$ cat src/rtl/node_info_pkg.sv
// Shared packet-type codes and role-state encoding for node_info_ctrl and the packet decoder.
package node_info_pkg;

    localparam logic [2:0] PKT_HB   = 3'b000;
    localparam logic [2:0] PKT_CHE  = 3'b001;
    localparam logic [2:0] PKT_TS   = 3'b100;
    localparam logic [2:0] PKT_DATA = 3'b101;
    localparam logic [2:0] PKT_SOS  = 3'b110;

    typedef enum logic [1:0] {
        ROLE_UNCL   = 2'd0,
        ROLE_MEMBER = 2'd1,
        ROLE_CH     = 2'd2
    } role_state_e;

endpackage

$ cat src/rtl/node_info_ctrl_slot_timer.sv
// One-shot TDMA slot countdown: fires one cycle after the count reaches zero,
// then idles until reloaded. Abort kills the countdown and any pending pulse.
module slot_timer #(
    parameter int unsigned WORD_W = 16
) (
    input  logic              clk,
    input  logic              nrst,
    input  logic              load,
    input  logic [WORD_W-1:0] value,
    input  logic              abort,
    output logic              fire
);

    logic [WORD_W-1:0] cnt_q;
    logic              active_q;
    logic              fire_q;

    always_ff @(posedge clk) begin
        if (!nrst) begin
            cnt_q    <= '0;
            active_q <= 1'b0;
            fire_q   <= 1'b0;
        end else begin
            fire_q <= 1'b0;
            if (abort) begin
                active_q <= 1'b0;
            end else if (load) begin
                cnt_q    <= value;
                active_q <= 1'b1;
            end else if (active_q) begin
                if (cnt_q == '0) begin
                    fire_q   <= 1'b1;
                    active_q <= 1'b0;
                end else begin
                    cnt_q <= cnt_q - 1'b1;
                end
            end
        end
    end

    assign fire = fire_q;

endmodule

$ cat src/rtl/node_info_ctrl.sv
// Per-node state holder for EER-RL clustering: sink distance, threshold, Q-value, slot,
// role FSM and heartbeat lock. Define NODE_INFO_HB_TIMEOUT_EN to build the lock timeout.
module node_info_ctrl
    import node_info_pkg::*;
#(
    parameter int unsigned       WORD_W     = 16,
    parameter logic [WORD_W-1:0] NODE_ID    = 16'h000C,
    parameter int unsigned       HB_TIMEOUT = 1024,
    parameter int unsigned       LOWE_FILT  = 4
) (
    input  logic              clk,
    input  logic              nrst,
    input  logic              en,
    input  logic [2:0]        pkt_type,
    input  logic [WORD_W-1:0] dest_id,
    input  logic [WORD_W-1:0] hops,
    input  logic [WORD_W-1:0] timeslot,
    input  logic [WORD_W-1:0] e_threshold,
    input  logic [WORD_W-1:0] energy,
    input  logic [WORD_W-1:0] q_value_in,
    output logic [WORD_W-1:0] my_node_id,
    output logic [WORD_W-1:0] hops_from_sink,
    output logic [WORD_W-1:0] my_q_value,
    output logic [WORD_W-1:0] e_thresh,
    output logic [WORD_W-1:0] my_timeslot,
    output logic              role,
    output logic              hb_locked,
    output logic              low_e,
    output logic              recluster_req,
    output logic              slot_fire
);

    localparam int unsigned LC_W = $clog2(LOWE_FILT + 1);

    role_state_e       state_q;
    logic [WORD_W-1:0] hops_q, eth_q, q_q, ts_q;
    logic              role_q, hb_locked_q, low_e_q, recl_q;
    logic [LC_W-1:0]   low_cnt_q, low_cnt_d;

    logic is_hb, is_che, is_ts, is_data, is_sos, dest_me, hb_acc, expire;
    logic slot_load, slot_abort;

    assign is_hb   = en && (pkt_type == PKT_HB);
    assign is_che  = en && (pkt_type == PKT_CHE);
    assign is_ts   = en && (pkt_type == PKT_TS);
    assign is_data = en && (pkt_type == PKT_DATA);
    assign is_sos  = en && (pkt_type == PKT_SOS);
    assign dest_me = (dest_id == NODE_ID);
    assign hb_acc  = is_hb && !hb_locked_q;

`ifdef NODE_INFO_HB_TIMEOUT_EN
    localparam int unsigned TO_W = $clog2(HB_TIMEOUT);

    logic [TO_W-1:0] to_cnt_q;

    assign expire = hb_locked_q && (to_cnt_q == TO_W'(HB_TIMEOUT - 1));

    always_ff @(posedge clk) begin
        if (!nrst) begin
            to_cnt_q <= '0;
        end else if (!hb_locked_q || is_data || expire) begin
            to_cnt_q <= '0;
        end else begin
            to_cnt_q <= to_cnt_q + 1'b1;
        end
    end
`else
    assign expire = 1'b0;
`endif

    always_ff @(posedge clk) begin
        if (!nrst) begin
            state_q     <= ROLE_UNCL;
            role_q      <= 1'b0;
            hops_q      <= '1;
            eth_q       <= '0;
            q_q         <= '0;
            ts_q        <= '0;
            hb_locked_q <= 1'b0;
            recl_q      <= 1'b0;
        end else begin
            q_q <= q_value_in;

            if (hb_acc) begin
                hops_q      <= hops;
                eth_q       <= e_threshold;
                hb_locked_q <= 1'b1;
                recl_q      <= 1'b0;
            end else if (is_data || expire) begin
                hb_locked_q <= 1'b0;
            end

            if (is_sos) begin
                recl_q <= 1'b1;
            end

            if (hb_acc) begin
                state_q <= ROLE_UNCL;
                role_q  <= 1'b0;
            end else begin
                case (state_q)
                    ROLE_UNCL, ROLE_MEMBER: begin
                        if (is_che && dest_me) begin
                            state_q <= ROLE_CH;
                            role_q  <= 1'b1;
                        end else if (is_ts && dest_me) begin
                            state_q <= ROLE_MEMBER;
                            ts_q    <= timeslot;
                        end
                    end
                    default: ;
                endcase
            end
        end
    end

    // Energy comparison uses the latched threshold, so a threshold of 0 can never trip it.
    always_comb begin
        low_cnt_d = '0;
        if (energy < eth_q) begin
            low_cnt_d = (low_cnt_q == LC_W'(LOWE_FILT)) ? low_cnt_q : low_cnt_q + 1'b1;
        end
    end

    always_ff @(posedge clk) begin
        if (!nrst) begin
            low_cnt_q <= '0;
            low_e_q   <= 1'b0;
        end else begin
            low_cnt_q <= low_cnt_d;
            low_e_q   <= (low_cnt_d == LC_W'(LOWE_FILT));
        end
    end

    assign slot_load  = is_data && (state_q == ROLE_MEMBER);
    assign slot_abort = (state_q == ROLE_MEMBER) && (hb_acc || (is_che && dest_me));

    slot_timer #(
        .WORD_W(WORD_W)
    ) u_slot_timer (
        .clk  (clk),
        .nrst (nrst),
        .load (slot_load),
        .value(ts_q),
        .abort(slot_abort),
        .fire (slot_fire)
    );

    assign my_node_id     = NODE_ID;
    assign hops_from_sink = hops_q;
    assign my_q_value     = q_q;
    assign e_thresh       = eth_q;
    assign my_timeslot    = ts_q;
    assign role           = role_q;
    assign hb_locked      = hb_locked_q;
    assign low_e          = low_e_q;
    assign recluster_req  = recl_q;

endmodule

$ cat config.mk
export PLATFORM = ihp-sg13g2
export DESIGN_NAME = node_info_ctrl
export DESIGN_NICKNAME = d
export VERILOG_FILES = /design/src/rtl/node_info_pkg.sv /design/src/rtl/node_info_ctrl_slot_timer.sv /design/src/rtl/node_info_ctrl.sv
export SDC_FILE = /design/constraint.sdc
export NUM_CORES = 1
export LEC_CHECK = 0
export ABC_CLOCK_PERIOD_IN_PS = 4000
export BUFFER_PORTS_ARGS = -buffer_cell sg13g2_buf_4
export CORE_ASPECT_RATIO = 0.6
export CORE_MARGIN = 22
export CORE_UTILIZATION = 55
export DETAILED_ROUTE_END_ITERATION = 16
export PLACE_DENSITY = 0.88
export SLEW_MARGIN = 10
export SYNTH_ARGS = -nofsm -noshare
export SYNTH_HDL_FRONTEND = slang
export SYNTH_SLANG_ARGS = --single-unit
$ cat constraint.sdc
create_clock -name clk -period 4 [get_ports clk]
set_clock_uncertainty 0.05 [all_clocks]
set_input_delay 0.4 -clock clk [delete_from_list [all_inputs] [get_ports clk]]
set_output_delay 0.4 -clock clk [all_outputs]
set_load 0.005 [all_outputs]
==> out/metrics.cfg, run 1 <==
[drt]
ant_nets = 0
drcViolationCount = 0
routed-via-count = 4414
viasPerCell = 5.51
drt_first_pass_iters = 4
drt_iter0_drc = 319
wl_per_cell_um = 27.5
totalWireLength_um = 22000

[critical_path]
r2r_cells = 7
path_max_fanout = 8
crit_path_end_kind = flip-flop
critical_path.cell_chain = or4_1, nor3_1, nand4_1, nand3_1, buf_1, o21ai_1, a21oi_1
r2r_slack_ns = 2.11
worstPathArrival_ns = 2.01
critPathMaxStageDelay_ns = 0.29
critPathKind = reg2reg
startpoint_type = flip-flop
cp.required_ns = 4.12
r2r-end = u_slot_timer.cnt_q[1]
reg2reg_from = u_slot_timer.cnt_q[9]
crit_slowest_cell = nand4_1

[cells_and_area]
fill_cells = 508
antenna_cells = 0
fin_nets = 900
syn_to_final_growth_pct = 45.8
final_layout_size_suffix_gt1_share_pct = 24.0

[sta]
finalHoldViolCount = 0
finalMaxSlewViolations = 0
drv_fanout = 1
finalSetupTns_ns = 0
slew_headroom_pct = 84.3
fin_crit_ns = 1.89
setup-violations-final = 0
period_share_pct = 47.2
tightest_slew_ns = 0.394
timing.fmax_mhz = 530
rsz0062_at_grt = no

[global_route]
antenna_found_initial = 0
grt_usage_pct = 10.4
grt_pass1_wl_um = 33000
grt.overflow.total = 0
grt_pass1_vias = 4543
grt_max_degree = 17

[synthesis]
synth_mux_area_share_pct = 1.12
synth-compound-area-share_pct = 11.8
synth_comb_area_leader = simple AND/OR/NAND/NOR gates
synth_warnings = 1
ys_types = 33
synth-xor-area-share_pct = 1.05
netlist_area_mm2 = 0.00828
synth.avg_cell_area_um2 = 15.9
yosysTopAreaCell = dfrbpq_1
yosys-top-cells-area = dfrbpq_1 (54%), nand2_1 (8.9%), a21oi_1 (7.1%)
synth.most_common_cell = nand2_1
synth_sequential_area_ratio_pct = 53.8
synth_seq_cells = 91
synth_top_cell_area_share_pct = 53.8
synth_flop_cell = dfrbpq_1
yosys-top-cells-count = nand2_1 (102), dfrbpq_1 (91), a21oi_1 (65)
netlist_instances = 520
synthSimpleGateAreaFrac_pct = 25.3

[power_and_ir_drop]
power_density_mw_per_mm2 = 186
worst_ir_drop_vdd_uv = 6470
fin_total_pwr_w = 0.00225
leakage_nw = 249

[worst_hold_path]
hold_path.class = in2reg
hp-start = q_value_in[11]
hold_path_depth = 2
min_to = my_q_value[11]

[die]
taps = 0
die_h_um = 139
dieArea_mm2 = 0.0281
start_util_pct = 57.8
ios = 187
fp.dieW_um = 202
rows = 24
core_area_mm2 = 0.0143

[cts]
cts-buffers-inserted = 17
hold_buffers = 0
max-clock-path-buffers = 2
clock_sinks = 91
clkSlewWorstSetupHoldPaths_ns = 0.03
tritoncts = built
insertion_delay_ns = 0.30
htree_levels = 4
cts_root_buffer = buf_8
cts_resized = 0
post-cts-setup-buffer-count = 0

[placement]
dp_hpwl_um = 18400
port_buffers = 170
gp_congestion = 0.610

[run_status]
status = finished, violations left
violations = max-fanout violations

[job]
drv_cap = 0

how the worst max path moves through the flow:
stage               slack, ns                  start                      to  depth (start not counted)
floorplan                2.45            pkt_type[1]   u_slot_timer.cnt_q[6]                         10
global placement         2.11            pkt_type[1]  u_slot_timer.cnt_q[14]                          9
detailed placement       1.98            pkt_type[1]  u_slot_timer.cnt_q[14]                          9
CTS                      2.18  u_slot_timer.cnt_q[0]   u_slot_timer.cnt_q[2]                          7
global route             2.01  u_slot_timer.cnt_q[0]   u_slot_timer.cnt_q[2]                          7
finish                   2.11  u_slot_timer.cnt_q[9]   u_slot_timer.cnt_q[1]                          7
per-stage QoR:
step	util, %	hold WS (ns)	instance area (um^2)	instances	setup slack, ns
6_report	84.3	0.204	12100	801	2.11
5_1_grt	84.3	0.179	12100	801	2.01
4_1_cts	84.3	0.190	12100	801	2.18
3_5_place_dp	78.8	0.253	11300	779	1.98
3_3_place_gp	78.8	0.241	11300	779	2.11
2_1_floorplan	-	0.227	9040	625	2.45
state kept, by name, indices dropped and copies added (netlist names):
register and flops:
low_e 1, u_slot_timer.active_q 1, hb_locked 1, u_slot_timer.fire 1
role 1, e_thresh 16, u_slot_timer.cnt_q 16, hops_from_sink 16
my_timeslot 16, state_q 2, my_q_value 16, recluster_req 1
low_cnt_q 3
kinds of logic after synthesis:
group / after synthesis
flops: 91
xor+xnor: 6
buf+inv: 69
other cells: 2
compound gates: 103
mux: 5
simple gates: 244
where the power goes:
group / total (W) / internal, W / switching [W]
sequential: 0.00124 / 0.00123 / 0.00000725
combinational: 0.000133 / 0.0000770 / 0.0000555
clock: 0.000878 / 0.000602 / 0.000276
total: 0.00225 / 0.00191 / 0.000339
metal layers:
layer   share of wire [%]  GRT usage (%)  wire length, um  vias up
Metal5              0.045              0               10        -
Metal3                 46           17.1            10100      164
Metal2                 50           25.3            11000     2001
Metal1                  -              -                -     2247
Metal4                3.8          0.349              848        2
critical path: cells and delay by family, from the launching register on:
kind                   cells  cell delay [ns]
AO/OA/AOI/OAI              2             0.22
buffers and inverters      1             0.23
flip-flops                 1             0.23
AND/OR/NAND/NOR            4             1.02
final cells by class:
| type | instances | area, um^2 | share of cell area, % |
|---|---|---|---|
| Timing Repair Buffer | 202 | 2700 | 22.4 |
| Sequential cell | 91 | 4460 | 36.9 |
| Clock inverter | 5 | 27.2 | 0.225 |
| Multi-Input combinational cell | 358 | 3250 | 26.9 |
| Tie cell | 107 | 777 | 6.43 |
| Clock buffer | 17 | 749 | 6.21 |
| Inverter | 21 | 114 | 0.947 |
cell usage in the layout, fill, tap and decap left out, types with 2 or more instances in the layout:
master,instances
tiehi,93
buf_1,32
tielo,14
nand3_1,19
inv_1,26
a22oi_1,8
mux2_1,4
nor4_1,8
buf_16,16
nor3_1,14
a221oi_1,4
buf_4,170
nand4_1,7
and4_1,2
nand2_1,102
a21oi_1,65
xnor2_1,3
nand3b_1,3
nor2b_1,7
o21ai_1,25
nor2_1,22
nand2b_1,34
and2_1,20
xor2_1,3
dfrbpq_1,91
nor4_2,3
Note: power is estimated with default switching activity, not from simulation.
==> inputs of run 2 (changes only) <==
ABC_AREA = 1   (was not set)
ABC_CLOCK_PERIOD_IN_PS = 1790   (was 4000)
CORE_UTILIZATION = 51   (was 55)
PLACE_DENSITY = 0.83   (was 0.88)
clock period = 1.79 ns   (was 4 ns; I/O delays follow)
==> run 2 against run 1 <==
Compared with the run above:
- die area rose by 5.0%
- non-clock buffer count increased by 51
- the run still ends with max-fanout violations unresolved
- clock-buffer cell count is the same
- clock power grew 130%
- synthesized area decreased by 0.94%
- total power rose by 130%
- routed wire length increased by 15%
==> out/metrics.cfg, run 2 <==
[placement]
dp_hpwl_um = 17800
gp_congestion = 0.611
place_area_mm2 = 0.0114
port_buffers = 170
place_ws_ns = 0.0611

[sta]
drv_fanout = 1
fin_crit_ns = 1.68
fin_ws_ns = 0.109
setup-violations-final = 0
hold_ws_ns = 0.0111
finalSetupTns_ns = 0
timing.fmax_mhz = 595
slew_headroom_pct = 90.0
period_share_pct = 93.9
tightest_slew_ns = 0.251
finalMaxSlewViolations = 0
finalHoldViolCount = 0

[cells_and_area]
finish.utilization_pct = 83.4
ff_latch_area_mm2 = 0.00446
layout_common_cells = buf_4 (170), inv_1 (100), tiehi (93)
syn_to_final_growth_pct = 56.9
final_common_cell = buf_4
fin_nets = 1000
fill_cells = 499
multi_input_area_mm2 = 0.00290
final_layout_size_suffix_gt1_share_pct = 22.4
antenna_cells = 0
postLayoutCellArea_mm2 = 0.0129

[drt]
routed-via-count = 4934
drt_iter0_drc = 448
viasPerCell = 5.48
totalWireLength_um = 25300
wl_per_cell_um = 28.1
ant_nets = 0
drcViolationCount = 0
drt_first_pass_iters = 4

[die]
core_area_mm2 = 0.0154
die_h_um = 142
start_util_pct = 53.2
ios = 187
fp.dieW_um = 208
rows = 25
taps = 0
dieArea_mm2 = 0.0295

[synthesis]
synth_seq_cells = 91
synth_flop_cell = dfrbpq_1
ys_types = 28
synth_sequential_area_ratio_pct = 54.4
synth.avg_cell_area_um2 = 14.6
netlist_instances = 561
synth_top_cell_area_share_pct = 54.4
yosysTopAreaCell = dfrbpq_1
synth_warnings = 1
yosys-top-cells-count = inv_1 (95), dfrbpq_1 (91), nand2_1 (80)
netlist_area_mm2 = 0.00820
yosys-top-cells-area = dfrbpq_1 (54%), o21ai_1 (7.4%), nand2_1 (7.1%)
synth.most_common_cell = inv_1

[global_route]
grt_pass1_vias = 5014
grt_usage_pct = 11.2
grt_pass1_wl_um = 36600
antenna_found_initial = 0
grt_max_degree = 17
grt.overflow.total = 0

[worst_hold_path]
hold_path.class = in2reg
hp-start = timeslot[3]

[cts]
clkSlewWorstSetupHoldPaths_ns = 0.03
tritoncts = built
max-clock-path-buffers = 2
insertion_delay_ns = 0.30
cts_root_buffer = buf_8
cts-buffers-inserted = 17
htree_levels = 4
clock_sinks = 91

[critical_path]
cp.required_ns = 1.91
worstPathArrival_ns = 1.80
reg2reg_from = u_slot_timer.cnt_q[1]
startpoint = u_slot_timer.cnt_q[1]
critPathKind = reg2reg
startpoint_type = flip-flop
path_max_fanout = 8
crit_path_end_kind = flip-flop

[run_status]
violations = max-fanout violations
status = finished, violations left

[power_and_ir_drop]
power_density_mw_per_mm2 = 402
worst_ir_drop_vdd_uv = 7930
leakage_nw = 296

[job]
drv_cap = 0

-- run 2: timing repair --
| item | 4_1_cts | 5_1_grt |
|---|---|---|
| endpoints found under the hold margin | 37 | 2 |
| hold buffers | 37 | 2 |
| setup buffers | 0 | 1 |
| endpoints found under the setup margin | 0 | 12 |
| gates resized for setup | 0 | 2 |
-- run 2: logic make-up (layout without fill, tap and decap cells) --
| group | Yosys count | in the layout | share of synthesized area [%] |
|---|---|---|---|
| and+or+nand+nor | 191 | 191 | 19.0 |
| AOI/OAI and AO/OA | 136 | 136 | 15.4 |
| buffers and inverters | 136 | 371 | 10.2 |
| DFF | 91 | 91 | 54.4 |
| xor gates and xnor gates | 5 | 5 | 0.885 |
| other | 2 | 107 | 0.177 |
-- run 2: worst paths after layout --
| check | to | depth (start not counted) | slack, ns |
|---|---|---|---|
| setup reg to reg | u_slot_timer.cnt_q[12] | 12 | 0.11 |
| setup / recovery | u_slot_timer.cnt_q[12] | 12 | 0.11 |
| hold reg to reg | u_slot_timer.fire | 2 | 0.24 |
| hold / removal | my_timeslot[3] | 3 | 0.01 |
-- run 2: power by group --
part	internal (W)	switching, W	total (W)
clock	0.00135	0.000661	0.00201
combinational	0.000222	0.000166	0.000388
sequential	0.00276	0.0000170	0.00278
total	0.00433	0.000844	0.00517
-- run 2: per-layer routing --
metal / vias to the layer above / GRT usage, % / wire (um)
Metal5: - / 0 / 11
Metal4: 4 / 0.786 / 1290
Metal3: 197 / 16.3 / 10300
Metal2: 2313 / 29.5 / 13700
Metal1: 2420 / - / -
-- run 2: layout make-up --
cell class	count	share of cell area, %
inverters	96	4.08
flip-flops and latches	91	34.7
clock inverters	5	0.212
repair buffers	253	26.7
multi-input cells	332	22.5
clock buffers	17	5.83
tie cells	107	6.04
-- run 2: critical path: stages, from the launching register on --
cell and delay [ns]:
dfrbpq_1 0.21, nor2_2 0.08, nand4_1 0.10, buf_2 0.11
nor3_2 0.08, nand4_1 0.18, nor3_2 0.12, nand3_1 0.13
nand2_2 0.06, a21oi_2 0.07, buf_1 0.17, nand2_1 0.08
nor2b_1 0.12
-- run 2: stage by stage --
| step | total power [W] | cells |
|---|---|---|
| after floorplan | 0.00290 | 666 |
| after global placement | 0.00309 | 839 |
| after detailed placement | 0.00310 | 839 |
| after CTS | 0.00515 | 898 |
| after global routing | 0.00529 | 901 |
| final | 0.00517 | 901 |
==> inputs of run 3 (changes only) <==
ABC_AREA = not set   (was 1)
==> run 3 against run 2 <==
Compared with the run above:
- the run still ends with max-fanout violations unresolved
- total power shrank 1.7%
- clock-buffer cell count is the same
- cell count is 6.2% lower
- largest power group unchanged
- clock power down 2%
==> out/metrics.cfg, run 3 (same netlist as run 1, synthesis figures left out) <==
[critical_path]
critPathMaxStageDelay_ns = 0.26
r2r_cells = 7
path_max_fanout = 8
critical_path.cell_chain = or4_1, nor3_1, nand4_1, nand3_1, buf_1, o21ai_1, a21oi_1
startpoint_type = flip-flop
crit_slowest_cell = nand4_1
crit_path_end_kind = flip-flop
worstPathArrival_ns = 1.81
critPathKind = reg2reg
reg2reg_from = u_slot_timer.cnt_q[9]
r2r_slack_ns = 0.09
r2r-end = u_slot_timer.cnt_q[6]
cp.required_ns = 1.90

[sta]
finalHoldViolCount = 0
drv_fanout = 1
setup-violations-final = 0
finalSetupTns_ns = 0
finalMaxSlewViolations = 0
period_share_pct = 95.1
fin_ws_ns = 0.0877
tightest_slew_ns = 0.414
hold_ws_ns = 0.0120
slew_headroom_pct = 83.5
fin_crit_ns = 1.70
rsz0062_at_grt = no
timing.fmax_mhz = 587

[drt]
wl_per_cell_um = 26.9
routed-via-count = 4591
drcViolationCount = 0
totalWireLength_um = 22700
drt_first_pass_iters = 5
drt_iter0_drc = 310
viasPerCell = 5.43
ant_nets = 0

[placement]
port_buffers = 170
dp_hpwl_um = 18500
gp_congestion = 0.583
place_ws_ns = 0.0393

[die]
dieArea_mm2 = 0.0297
fp.dieW_um = 208
ios = 187
core_area_mm2 = 0.0155
rows = 25
die_h_um = 143
start_util_pct = 53.4
taps = 0

[run_status]
status = finished, violations left
violations = max-fanout violations

[worst_hold_path]
hp-start = timeslot[0]
hold_path_depth = 3
min_to = my_timeslot[0]
hold_path.class = in2reg

[cells_and_area]
layout_common_cells = buf_4 (171), nand2_1 (102), tiehi (93)
final_common_cell = buf_4
final_layout_size_suffix_gt1_share_pct = 23.0
fin_nets = 944
antenna_cells = 0
syn_to_final_growth_pct = 53.8

[cts]
insertion_delay_ns = 0.29
clock_sinks = 91
max-clock-path-buffers = 2
tritoncts = built
cts-buffers-inserted = 17
cts_root_buffer = buf_8
htree_levels = 4
clkSlewWorstSetupHoldPaths_ns = 0.03
cts_resized = 0
post-cts-setup-buffer-count = 0
hold_buffers = 34

[global_route]
grt_usage_pct = 10.3
grt_pass1_vias = 4810
grt_max_degree = 17
grt_pass1_wl_um = 33800
antenna_found_initial = 0
grt.overflow.total = 0

[power_and_ir_drop]
fin_total_pwr_w = 0.00508
worst_ir_drop_vdd_uv = 6900
power_density_mw_per_mm2 = 399
leakage_nw = 296

[job]
drv_cap = 0

==> run 3: changes by cell type in the layout (fill, tap and decap cells not counted), moves of 4 or more <==
cell	before	now
nand4_1	3	7
buf_2	5	1
o21ai_1	67	25
inv_1	100	26
a21oi_1	59	65
mux2_1	0	4
nand2_1	80	102
and2_1	0	20
nand2b_1	6	34
nor3_1	9	14
nand2_2	4	0
nor2b_1	15	7
nor2_1	41	22
==> run 3: final cells by class <==
class	count	area, um^2
flip-flops and latches	91	4460
repair buffers	246	3360
multi-input cells	358	3250
fillers	562	2780
tie cells	107	777
clock buffers	17	749
inverters	21	114
clock inverters	5	27.2
==> run 3: worst max-delay path, delay by kind of cell (launching register included) <==
kind | cells | cell delay [ns]
AOI/OAI and AO/OA | 2 | 0.22
buffers and inverters | 1 | 0.23
DFF | 1 | 0.22
and+or+nand+nor | 4 | 0.85
==> run 3: per-stage QoR <==
| stage | area (um^2) | utilization [%] | cells |
|---|---|---|---|
| floorplan | 9040 | - | 625 |
| global placement | 11400 | 73.2 | 786 |
| detailed placement | 11400 | 73.2 | 786 |
| CTS | 12700 | 81.8 | 842 |
| global route | 12700 | 82.1 | 845 |
| finish | 12700 | 82.1 | 845 |
==> run 3: how the worst max path moves through the flow <==
| stage | slack (ns) | end | startpoint | cells after the start |
|---|---|---|---|---|
| floorplan | 0.43 | u_slot_timer.cnt_q[4] | u_slot_timer.cnt_q[0] | 9 |
| global placement | 0.12 | u_slot_timer.cnt_q[6] | pkt_type[1] | 8 |
| detailed placement | 0.04 | u_slot_timer.cnt_q[6] | pkt_type[1] | 8 |
| CTS | 0.13 | u_slot_timer.cnt_q[6] | u_slot_timer.cnt_q[9] | 7 |
| global route | 0.03 | u_slot_timer.cnt_q[6] | u_slot_timer.cnt_q[9] | 7 |
| finish | 0.09 | u_slot_timer.cnt_q[6] | u_slot_timer.cnt_q[9] | 7 |
==> run 3: power breakdown <==
part	switching (W)	internal (W)	total [W]
registers	0.0000158	0.00275	0.00277
clock network	0.000618	0.00134	0.00196
logic	0.000137	0.000215	0.000353
total	0.000771	0.00431	0.00508
==> run 3: layer usage <==
layer | up-vias | wire, um | global-route usage [%]
Metal5 | - | 86 | 0
Metal4 | 10 | 1000 | 0.489
Metal3 | 172 | 10200 | 16.9
Metal2 | 2063 | 11400 | 24.6
Metal1 | 2346 | - | -
